### src/rtl/w_univ_shift_reg_if.sv
// Bus bundle for w_univ_shift_reg: control, serial/parallel data in, and register outputs.
// The rot input exists only when W_USR_ROTATE_EN is defined.
interface w_univ_shift_reg_if #(
  parameter int WIDTH = 8
);
  logic             s_n;
  logic             r_n;
  logic [1:0]       mode;
  logic             ser_r;
  logic             ser_l;
  logic [WIDTH-1:0] d;
`ifdef W_USR_ROTATE_EN
  logic             rot;
`endif
  logic [WIDTH-1:0] q;
  logic [WIDTH-1:0] qn;
  logic             so_r;
  logic             so_l;

  modport master (
    output s_n, r_n, mode, ser_r, ser_l, d,
`ifdef W_USR_ROTATE_EN
    output rot,
`endif
    input  q, qn, so_r, so_l
  );

  modport slave (
    input  s_n, r_n, mode, ser_r, ser_l, d,
`ifdef W_USR_ROTATE_EN
    input  rot,
`endif
    output q, qn, so_r, so_l
  );
endinterface

### src/rtl/w_univ_shift_reg.sv
// WIDTH-bit universal shift register: preset/clear, hold, bidirectional shift, parallel load,
// true and complement outputs. Define W_USR_ROTATE_EN to add the rot (rotate) input.
module w_univ_shift_reg #(
  parameter int               WIDTH      = 8,
  parameter logic [WIDTH-1:0] PRESET_VAL = {WIDTH{1'b1}}
) (
  input logic                clk,
  input logic                rst_n,
  w_univ_shift_reg_if.slave  bus
);

  localparam logic [1:0] MODE_HOLD  = 2'b00;
  localparam logic [1:0] MODE_SHR   = 2'b01;
  localparam logic [1:0] MODE_SHL   = 2'b10;
  localparam logic [1:0] MODE_LOAD  = 2'b11;

  logic [WIDTH-1:0] q_r;
  logic [WIDTH-1:0] qn_r;
  logic [WIDTH-1:0] q_next;
  logic [WIDTH-1:0] qn_next;
  logic             fill_r;
  logic             fill_l;
  logic             conflict;

  assign conflict = !bus.s_n && !bus.r_n;

`ifdef W_USR_ROTATE_EN
  assign fill_r = bus.rot ? q_r[0]       : bus.ser_r;
  assign fill_l = bus.rot ? q_r[WIDTH-1] : bus.ser_l;
`else
  assign fill_r = bus.ser_r;
  assign fill_l = bus.ser_l;
`endif

  // NOTE: every variable assigned in always_comb gets a default first, so no path leaves it unassigned and no latch is inferred.
  always_comb begin
    q_next = q_r;
    if (conflict) begin
      q_next = '1;
    end else if (!bus.s_n) begin
      q_next = PRESET_VAL;
    end else if (!bus.r_n) begin
      q_next = '0;
    end else begin
      case (bus.mode)
        MODE_LOAD: q_next = bus.d;
        MODE_SHR:  q_next = {fill_r, q_r[WIDTH-1:1]};
        MODE_SHL:  q_next = {q_r[WIDTH-2:0], fill_l};
        MODE_HOLD: q_next = q_r;
        default:   q_next = q_r;  // X/Z mode holds
      endcase
    end
  end

  // The conflict flag is the state where qn is forced high alongside q; it needs no separate flop.
  assign qn_next = conflict ? '1 : ~q_next;

  // NOTE: sequential state uses non-blocking assignments so all flops update from pre-edge values.
  always_ff @(posedge clk) begin
    if (!rst_n) begin
      q_r  <= '0;
      qn_r <= '1;
    end else begin
      q_r  <= q_next;
      qn_r <= qn_next;
    end
  end

  assign bus.q    = q_r;
  assign bus.qn   = qn_r;
  assign bus.so_r = q_r[0];
  assign bus.so_l = q_r[WIDTH-1];

endmodule
### src/flat_wrapper.sv
// flat-port wrapper written by rule: the top's interface ports become plain ports
module w_univ_shift_reg_flat 
#(
  parameter int               WIDTH      = 8,
  parameter logic [WIDTH-1:0] PRESET_VAL = {WIDTH{1'b1}}
)
  (clk, rst_n, bus_s_n, bus_r_n, bus_mode, bus_ser_r, bus_ser_l, bus_d, bus_q, bus_qn, bus_so_r, bus_so_l);
  w_univ_shift_reg_if #(.WIDTH(WIDTH)) bus_i ();
  input logic clk;
  input logic rst_n;
  input wire logic [$bits(bus_i.s_n)-1:0] bus_s_n;
  input wire logic [$bits(bus_i.r_n)-1:0] bus_r_n;
  input wire logic [$bits(bus_i.mode)-1:0] bus_mode;
  input wire logic [$bits(bus_i.ser_r)-1:0] bus_ser_r;
  input wire logic [$bits(bus_i.ser_l)-1:0] bus_ser_l;
  input wire logic [$bits(bus_i.d)-1:0] bus_d;
  output wire logic [$bits(bus_i.q)-1:0] bus_q;
  output wire logic [$bits(bus_i.qn)-1:0] bus_qn;
  output wire logic [$bits(bus_i.so_r)-1:0] bus_so_r;
  output wire logic [$bits(bus_i.so_l)-1:0] bus_so_l;
  assign bus_i.s_n = bus_s_n;
  assign bus_i.r_n = bus_r_n;
  assign bus_i.mode = bus_mode;
  assign bus_i.ser_r = bus_ser_r;
  assign bus_i.ser_l = bus_ser_l;
  assign bus_i.d = bus_d;
  assign bus_q = bus_i.q;
  assign bus_qn = bus_i.qn;
  assign bus_so_r = bus_i.so_r;
  assign bus_so_l = bus_i.so_l;
  w_univ_shift_reg #(.WIDTH(WIDTH), .PRESET_VAL(PRESET_VAL)) u_core (.clk(clk), .rst_n(rst_n), .bus(bus_i));
endmodule
### config.mk
export PLATFORM = asap7
export DESIGN_NAME = w_univ_shift_reg_flat
export DESIGN_NICKNAME = d
export VERILOG_FILES = /design/src/rtl/w_univ_shift_reg_if.sv /design/src/rtl/w_univ_shift_reg.sv /design/src/flat_wrapper.sv
export SDC_FILE = /design/constraint.sdc
export NUM_CORES = 1
export LEC_CHECK = 0
export BUFFER_PORTS_ARGS = -buffer_cell BUFx2_ASAP7_75t_R
export CAP_MARGIN = 15
export CORE_MARGIN = 0.5
export CORE_UTILIZATION = 44
export CORNER = BC
export CTS_BUF_LIST = BUFx16f_ASAP7_75t_R
export DETAILED_ROUTE_END_ITERATION = 8
export PLACE_DENSITY = 0.82
export SYNTH_ARGS = -nofsm -noshare
export SYNTH_HDL_FRONTEND = slang
export SYNTH_SLANG_ARGS = --single-unit
### constraint.sdc
# times in ps, capacitances in fF
create_clock -name clk -period 133 [get_ports clk]
set_input_delay 13.3 -clock clk [delete_from_list [all_inputs] [get_ports clk]]
set_output_delay 13.3 -clock clk [all_outputs]
set_load 0.5 [all_outputs]
==> impl_metrics.csv, run 1 <==
group,metric,value,unit
detailed_routing,drt_pass1_iterations,4,
worst_setup_path,crit_path_start,"u_core.bus.q[5]",
synth,syn_avg_cell_area,0.124,µm²
cts,cts_tree,"done",
final_layout,drive_gt1_share,48.5,%
detailed_routing,wl_m3,93,µm
cts,cts_hold_buf,0,
sta,setup_tns,0,ps
cts,clkTransAtPathRegs,7,ps
global_routing,gr-total-overflow,0,
synth,postSynthRegisterBits,16,
synth,syn_nets,111,
worst_setup_path,critPathMaxFanout,3,
placement,io_buffers,33,
detailed_routing,wirelength,221,µm
worst_setup_path,endpoint_kind,"flip-flop",
global_routing,grt_usage,8.03,%
floorplanning,die_w,6.16,µm
power,ir_drop,0.0173,V
detailed_routing,avgViaCountPerCell,5.66,
cts,clk_path_buf_depth,2,
floorplanning,pin_count,34,
final_layout,layout_common_cells,"33 x BUFx2, 25 x INVx1, 16 x DFFHQNx1",
detailed_routing,route.m4.wl,24,µm
power,p_per_area,37200,mW/mm²
worst_setup_path,arrival,146,ps
floorplanning,core,24.7,µm²
cts,cts_resized,0,
cts,cts_sinks,16,
detailed_routing,drc,0,
worst_setup_path,worst_ep_required_time,149,ps
synth,synthCells,95,
sta,fmaxAchievable,7.66,GHz
final_layout,stdcell_area,16.0,µm²
placement,place_area,15.1,µm²
global_routing,grt_pass1_vias,890,
detailed_routing,wl_per_cell,1.33,µm
final_layout,final_common_cell,"BUFx2",
status,outcome,"completed",
final_layout,antennaDiodeCount,0,
sta,fin_crit_sh,98.2,%
placement,gp_congestion,0.512,
cts,clk_latency,28,ps
worst_setup_path,startpoint_type,"flip-flop",
synth,syn_area,11.7,µm²
global_routing,grt_max_degree,13,
final_layout,layout.nets,148,
detailed_routing,drt_iter0_drc,47,
sta,finClkSkew,1.40,ps
sta,tightest_slew,78.3,ps
sta,slew_headroom,75.5,%
worst_hold_path,worstHoldStart,"bus_s_n",
final_layout,regArea,4.67,µm²
floorplanning,die_y,6.16,µm
sta,rsz0062_at_grt,"false",
synth,yosysSeqAreaShare,39.8,%
floorplanning,rows,18,
final_layout,fillCellCount,130,
sta,finalHoldViolCount,0,
cts,htree_levels,1,
synth,ys.warnings.count,1,
cts,numCtsBuffers,3,
sta,setup_viol,0,
detailed_routing,postRouteAntennaNets,0,
sta,period_minus_slack,131,ps
worst_setup_path,worstSetupPathType,"reg -> reg",
placement,place_hpwl,174,µm
cts,postCtsSetupBuffers,0,
power,power_leakage,9.16,nW
worst_setup_path,reg2reg_from,"u_core.bus.q[5]",
synth,synth_cell_types,16,
floorplanning,die_area,38.0,µm²
sta,slew_violations,0,
job,drv_cap,0,
final_layout,area_delta_synth_final,36.6,%
detailed_routing,via_count,939,
final_layout,multiInputGateArea,5.37,µm²
global_routing,grt_pass1_wl,353,µm
detailed_routing,drt-m2-wl,84,µm
worst_hold_path,hold_class,"in -> reg",
floorplanning,start_util,47.6,%
cts,clockRootBuffer,"BUFx16f",
-- cell type report --
class                   count  share of cell area [%]
inverters                  26                    7.18
repair buffers             38                    17.7
multi-input cells          47                    33.5
flip-flops and latches     16                    29.1
clock buffers               3                    6.00
well taps                  36                    6.55
-- registers in the layout, summed over array words and instances (netlist names) --
| signal | cells |
|---|---|
| u_core.bus.qn | 8 |
| u_core.bus.q | 8 |
-- cell families after synthesis --
kind of cell,Yosys count,share of synthesized area (%)
AND/OR/NAND/NOR,15,12.2
flip-flops,16,39.8
AO/OA/AOI/OAI,32,33.5
buffers and inverters,32,14.5
-- worst max-delay path, stage by stage (launching register included) --
cell and delay [ps]:
DFFHQNx1 40, BUFx3 19, AO21x1 16, AO222x2 32, OAI22x1 12
-- Yosys cell counts --
| cell | count | share of area [%] |
|---|---|---|
| INVx1 | 25 | 9.3 |
| AND2x4 | 2 | 2.5 |
| AND2x2 | 9 | 6.7 |
| AO222x2 | 3 | 4.5 |
| AO21x1 | 14 | 10 |
| NAND2x1 | 3 | 2.2 |
| BUFx2 | 4 | 2.5 |
| BUFx6f | 1 | 1.2 |
| OAI21x1 | 2 | 2.0 |
| INVx2 | 1 | 0.50 |
| OAI22x1 | 6 | 7.5 |
| OA222x2 | 5 | 7.5 |
| AO21x2 | 2 | 1.7 |
| DFFHQNx1 | 16 | 40 |
| BUFx4f | 1 | 0.99 |
| NOR2x1 | 1 | 0.75 |
-- worst paths after layout --
| kind | end | slack [ps] | cells after the start |
|---|---|---|---|
| max | u_core.bus.q[5] | 2 | 4 |
| max reg2reg | u_core.bus.q[5] | 2 | 4 |
| min reg2reg | u_core.bus.q[2] | 59 | 2 |
| min | u_core.bus.qn[0] | 6 | 3 |
-- report_power, final --
| group | internal [mW] | switching (mW) |
|---|---|---|
| registers | 0.197 | 0.00886 |
| clock network | 0.205 | 0.0712 |
| logic | 0.0639 | 0.0499 |
-- routing by layer --
metal  part of all wire [%]  up-vias  track usage [%]
M7                        0        -                0
M6                        0        0                0
M5                      8.1        0             6.34
M4                       11       25             2.13
M3                       42       77             13.6
M2                       38      452             18.1
M1                        -      385                -
-- metrics by stage --
stage                     utilization (%)  power (mW)  instances  hold slack, ps  setup WS, ps
after floorplan                         -       0.287         95            16.9          3.15
after global placement               61.1       0.322        163            34.4       -0.0576
after detailed placement             61.1       0.322        163            35.1         -2.43
after CTS                            65.0       0.598        166            5.32          2.93
after global routing                 65.0       0.608        166            7.22        0.0930
final                                65.0       0.596        166            5.59          2.46
(Power assumes the default switching activity.)
==> inputs of run 2 (changes only) <==
--- a/config.mk
+++ b/config.mk
@@ -8,11 +8,11 @@
 export BUFFER_PORTS_ARGS = -buffer_cell BUFx2_ASAP7_75t_R
 export CAP_MARGIN = 15
 export CORE_MARGIN = 0.5
-export CORE_UTILIZATION = 44
+export CORE_UTILIZATION = 45
 export CORNER = BC
 export CTS_BUF_LIST = BUFx16f_ASAP7_75t_R
 export DETAILED_ROUTE_END_ITERATION = 8
-export PLACE_DENSITY = 0.82
+export PLACE_DENSITY = 0.81
 export SYNTH_ARGS = -nofsm -noshare
 export SYNTH_HDL_FRONTEND = slang
 export SYNTH_SLANG_ARGS = --single-unit
==> constraint.sdc (replaced) <==
# times in ps, capacitances in fF
create_clock -name clk -period 170 [get_ports clk]
set_input_delay 17 -clock clk [delete_from_list [all_inputs] [get_ports clk]]
set_output_delay 17 -clock clk [all_outputs]
set_load 0.5 [all_outputs]
==> impl_metrics.csv, run 2 (synthesized netlist as in run 1, its figures left out) <==
group,metric,value,unit
status,outcome,"completed",
detailed_routing,wl_per_cell,1.32,µm
worst_hold_path,hold_class,"in -> reg",
detailed_routing,drt_iter0_drc,29,
detailed_routing,avgViaCountPerCell,5.57,
sta,fin_crit_sh,81.2,%
sta,setup_viol,0,
global_routing,gr-total-overflow,0,
sta,rsz0062_at_grt,"false",
cts,numCtsBuffers,3,
floorplanning,die_w,6.11,µm
detailed_routing,via_count,897,
cts,cts_sinks,16,
power,p_per_area,29600,mW/mm²
worst_setup_path,cp_cell_sequence,"AND2x4 -> AO21x1 -> AO222x2 -> OAI22x1",
worst_hold_path,worstHoldStart,"bus_d[7]",
final_layout,drive_gt1_share,46.4,%
worst_setup_path,cpLargestDelayFamily,"compound AO/OA/AOI/OAI gates",
detailed_routing,route.m4.wl,18,µm
detailed_routing,drt_pass1_iterations,2,
worst_setup_path,critPathSlowestCell,"DFFHQNx1",
worst_setup_path,worst_ep_required_time,185,ps
power,switchingPower,0.101,mW
worst_setup_path,path_buf_inv,0,
sta,finClkSkew,0.756,ps
cts,cts_hold_buf,0,
placement,gp_congestion,0.499,
power,seq_power_share,35.1,%
final_layout,antennaDiodeCount,0,
power,power.internal,0.361,mW
cts,clk_latency,27,ps
final_layout,final_common_cell,"BUFx2",
global_routing,grt_pass1_wl,357,µm
floorplanning,die_y,6.11,µm
cts,postCtsSetupBuffers,0,
sta,slew_headroom,75.3,%
floorplanning,start_util,48.1,%
cts,cts_resized,0,
power,ir_drop,0.0131,V
placement,io_buffers,33,
sta,tightest_slew,79.2,ps
final_layout,layout_common_cells,"33 x BUFx2, 25 x INVx1, 16 x DFFHQNx1",
final_layout,area_delta_synth_final,32.9,%
power,p_sw_share,21.8,%
detailed_routing,drt-m2-wl,79,µm
detailed_routing,postRouteAntennaNets,0,
global_routing,grt_usage,7.89,%
global_routing,grt_pass1_vias,924,
cts,clk_path_buf_depth,2,
sta,period_minus_slack,138,ps
detailed_routing,drc,0,
sta,fmaxAchievable,7.25,GHz
final_layout,layout.nets,143,
sta,worst_slack,32.0,ps
cts,clkTransAtPathRegs,7,ps
global_routing,grt_max_degree,14,
worst_setup_path,endpoint_kind,"flip-flop",
floorplanning,die_area,37.3,µm²
detailed_routing,wirelength,212,µm
cts,htree_levels,1,
cts,cts_tree,"done",
floorplanning,pin_count,34,
job,drv_cap,0,
detailed_routing,wl_m3,104,µm
sta,slew_violations,0,
power,p_comb_share,17.9,%
placement,post-place-ws,26.1,ps
worst_setup_path,startpoint_type,"flip-flop",
worst_setup_path,reg2reg_from,"u_core.bus.q[5]",
power,clkPwrFrac,46.9,%
power,power_leakage,8.79,nW
worst_setup_path,crit_path_start,"u_core.bus.q[5]",
sta,setup_tns,0,ps
cts,clockRootBuffer,"BUFx16f",
worst_setup_path,arrival,153,ps
placement,place_hpwl,174,µm
floorplanning,rows,18,
worst_setup_path,critPathMaxFanout,4,
worst_setup_path,critPathMaxStageDelay,46,ps
sta,finalHoldViolCount,0,
floorplanning,core,24.4,µm²
worst_setup_path,worstSetupPathType,"reg -> reg",
==> run 2: changes by cell type in the layout (fill, tap and decap cells not counted), sizes merged <==
cell,change
BUF,-5
==> run 2: cell type report <==
class | instances | area (µm²)
Fill cell | 140 | 8.81
Timing Repair Buffer | 33 | 2.41
Clock buffer | 3 | 0.962
Tap cell | 36 | 1.05
Multi-Input combinational cell | 47 | 5.37
Sequential cell | 16 | 4.67
Inverter | 26 | 1.15
==> run 2: routing by layer <==
| metal | vias up | track usage [%] | part of all wire, % |
|---|---|---|---|
| M6 | 0 | 0 | 0 |
| M7 | - | 0 | 0 |
| M3 | 62 | 16.2 | 49 |
| M5 | 0 | 3.78 | 4.7 |
| M4 | 21 | 2.84 | 8.5 |
| M2 | 439 | 15.8 | 37 |
| M1 | 375 | - | - |
==> run 2: tightest hold or removal path, delay by kind of cell <==
family                 cells  cell delay (ps)
AO/OA/AOI/OAI              2               24
buffers and inverters      1               10
==> run 2: power groups by stage <==
| stage | combinational (mW) | clock [mW] | sequential, mW |
|---|---|---|---|
| after floorplan | 0.0612 | 0 | 0.163 |
| after global placement | 0.0819 | 0 | 0.165 |
| after detailed placement | 0.0831 | 0 | 0.165 |
| after CTS | 0.0832 | 0.218 | 0.162 |
| after global routing | 0.0866 | 0.220 | 0.163 |
| final | 0.0828 | 0.217 | 0.162 |
==> run 2: worst paths after layout <==
| check | slack, ps | endpoint | depth (start not counted) |
|---|---|---|---|
| worst max-delay path | 32 | u_core.bus.q[6] | 4 |
| worst min-delay path | 14 | u_core.bus.qn[7] | 3 |
| worst max register to register | 32 | u_core.bus.q[6] | 4 |
| worst min register to register | 59 | u_core.bus.q[2] | 2 |
==> run 2: per-stage QoR <==
step           cell area, µm²  utilization, %  total power, mW  cells  hold WS [ps]
5_1_grt                  15.6            63.9            0.470    161          14.2
4_1_cts                  15.6            63.9            0.463    161          13.4
2_1_floorplan            11.7               -            0.224     95          20.6
3_5_place_dp             14.6            60.0            0.248    158          42.4
3_3_place_gp             14.6            60.0            0.247    158          41.7
6_report                 15.6            63.9            0.462    161          13.9
==> inputs of run 3 (changes only) <==
--- a/config.mk
+++ b/config.mk
@@ -8,11 +8,11 @@
 export BUFFER_PORTS_ARGS = -buffer_cell BUFx2_ASAP7_75t_R
 export CAP_MARGIN = 15
 export CORE_MARGIN = 0.5
-export CORE_UTILIZATION = 45
+export CORE_UTILIZATION = 44
 export CORNER = BC
 export CTS_BUF_LIST = BUFx16f_ASAP7_75t_R
 export DETAILED_ROUTE_END_ITERATION = 8
-export PLACE_DENSITY = 0.81
+export PLACE_DENSITY = 0.82
 export SYNTH_ARGS = -nofsm -noshare
 export SYNTH_HDL_FRONTEND = slang
 export SYNTH_SLANG_ARGS = --single-unit
==> constraint.sdc (replaced) <==
# times in ps, capacitances in fF
create_clock -name clk -period 120 [get_ports clk]
set_input_delay 12 -clock clk [delete_from_list [all_inputs] [get_ports clk]]
set_output_delay 12 -clock clk [all_outputs]
set_load 0.5 [all_outputs]
==> impl_metrics.csv, run 3 (synthesized netlist as in run 1, its figures left out) <==
group,metric,value,unit
sta,slew_headroom,80.8,%
sta,tightest_slew,61.4,ps
sta,finClkSkew,1.27,ps
worst_hold_path,worstHoldStart,"bus_s_n",
global_routing,gr-total-overflow,0,
sta,setup_tns,-58.7,ps
sta,slew_violations,0,
sta,period_minus_slack,131,ps
cts,htree_levels,1,
cts,cts_sinks,16,
final_layout,fin_cells,173,
final_layout,layout.nets,154,
worst_setup_path,cp_cell_sequence,"AND2x4 -> AO21x1 -> AO222x2 -> AO21x2",
cts,clockRootBuffer,"BUFx16f",
worst_setup_path,critPathSlowestCell,"DFFHQNx1",
final_layout,area_delta_synth_final,42.0,%
sta,rsz0062_at_grt,"true",
sta,fin_crit_sh,109,%
detailed_routing,via_count,985,
detailed_routing,wl_m3,108,µm
power,power_leakage,9.72,nW
detailed_routing,drt_pass1_iterations,1,
final_layout,fillCellCount,143,
worst_hold_path,hold_end,"u_core.bus.qn[0]",
status,outcome,"finished with violations",
floorplanning,rows,18,
worst_setup_path,worstSetupPathType,"reg -> reg",
placement,io_buffers,33,
placement,post-place-cells,168,
final_layout,drive_gt1_share,51.8,%
final_layout,regArea,4.67,µm²
worst_setup_path,worst_ep_required_time,143,ps
sta,setup_viol,12,
worst_hold_path,whs_path_depth,3,
worst_setup_path,path_buf_inv,0,
detailed_routing,wl_per_cell,1.30,µm
detailed_routing,postRouteAntennaNets,0,
detailed_routing,drc,0,
global_routing,grt_pass1_wl,372,µm
placement,place_hpwl,174,µm
worst_setup_path,critPathMaxFanout,3,
cts,numCtsBuffers,3,
final_layout,fin_util,67.6,%
worst_setup_path,reg2reg_from,"u_core.bus.q[5]",
floorplanning,pin_count,34,
job,drv_cap,0,
worst_setup_path,rr_endpoint,"u_core.bus.qn[6]",
global_routing,grt_pass1_vias,948,
floorplanning,start_util,47.6,%
global_routing,grt_usage,8.05,%
worst_setup_path,critPathMaxStageDelay,42,ps
worst_setup_path,regToRegSetupSlack,-11,ps
floorplanning,die_y,6.16,µm
final_layout,layout_common_cells,"31 x BUFx2, 24 x INVx1, 16 x DFFHQNx1",
detailed_routing,avgViaCountPerCell,5.69,
placement,gp_congestion,0.521,
cts,clk_path_buf_depth,2,
final_layout,multiInputGateArea,5.37,µm²
status,violations,"negative setup slack",
worst_setup_path,endpoint_kind,"flip-flop",
sta,finalHoldViolCount,0,
worst_setup_path,startpoint_type,"flip-flop",
floorplanning,die_area,38.0,µm²
sta,worst_slack,-10.8,ps
power,ir_drop,0.0263,V
worst_setup_path,r2r_cells,4,
detailed_routing,drt-m2-wl,88,µm
floorplanning,core,24.7,µm²
cts,clk_latency,28,ps
worst_setup_path,arrival,154,ps
detailed_routing,route.m4.wl,20,µm
floorplanning,die_w,6.16,µm
final_layout,final_common_cell,"BUFx2",
cts,cts_hold_buf,0,
cts,clkTransAtPathRegs,8,ps
final_layout,antennaDiodeCount,0,
detailed_routing,wirelength,225,µm
sta,fmaxAchievable,7.65,GHz
worst_hold_path,hold_class,"in -> reg",
global_routing,grt_max_degree,13,
worst_setup_path,cpLargestDelayFamily,"compound AO/OA/AOI/OAI gates",
power,p_per_area,41000,mW/mm²
detailed_routing,drt_iter0_drc,0,
cts,cts_tree,"done",
detailed_routing,top_layer_used,"M5",
-- run 3: stage by stage --
stage          hold WS [ps]  power, mW  setup WS, ps  area, µm²
2_1_floorplan          15.6      0.318         -8.17       11.7
3_3_place_gp           33.2      0.364         -11.9       15.5
3_5_place_dp           33.6      0.365         -15.3       15.5
4_1_cts                4.39      0.681         -11.3       16.5
5_1_grt                6.15      0.696         -13.8       16.7
6_report               4.44      0.682         -10.8       16.7
-- run 3: worst max path at each step --
| stage | from | endpoint | slack (ps) | cells after the start |
|---|---|---|---|---|
| CTS | u_core.bus.q[5] | u_core.bus.q[6] | -11 | 4 |
| floorplan | u_core.bus.q[4] | u_core.bus.qn[5] | -8 | 4 |
| global placement | bus_mode[1] | u_core.bus.qn[3] | -12 | 5 |
| finish | u_core.bus.q[5] | u_core.bus.qn[6] | -11 | 4 |
| global route | u_core.bus.q[5] | u_core.bus.q[6] | -14 | 4 |
| detailed placement | bus_mode[1] | u_core.bus.qn[3] | -15 | 5 |
-- run 3: cell type report --
cell class | count | area share [%]
repair buffers | 44 | 20.4
well taps | 36 | 6.30
flip-flops and latches | 16 | 28.0
clock inverters | 1 | 0.350
inverters | 26 | 7.00
multi-input cells | 47 | 32.2
clock buffers | 3 | 5.77
-- run 3: tightest hold or removal path, cell delays in order --
cell,delay (ps)
BUFx2,11
INVx1,12
OAI21x1,7
-- run 3: metal layers --
layer | GRT usage, % | vias up
M1 | - | 398
M7 | 0 | -
M5 | 2.07 | 0
M6 | 0 | 0
M4 | 4.26 | 20
M3 | 16.0 | 59
M2 | 17.1 | 508
-- run 3: power by group --
part           internal, mW  switching, mW
clock                 0.231         0.0876
sequential            0.218        0.00938
combinational        0.0789         0.0577
-- run 3: repair_timing --
action	in CTS	in global routing
endpoints found under the setup margin	12	16
setup buffers	0	1
pin swaps	13	6
resized for setup	0	3
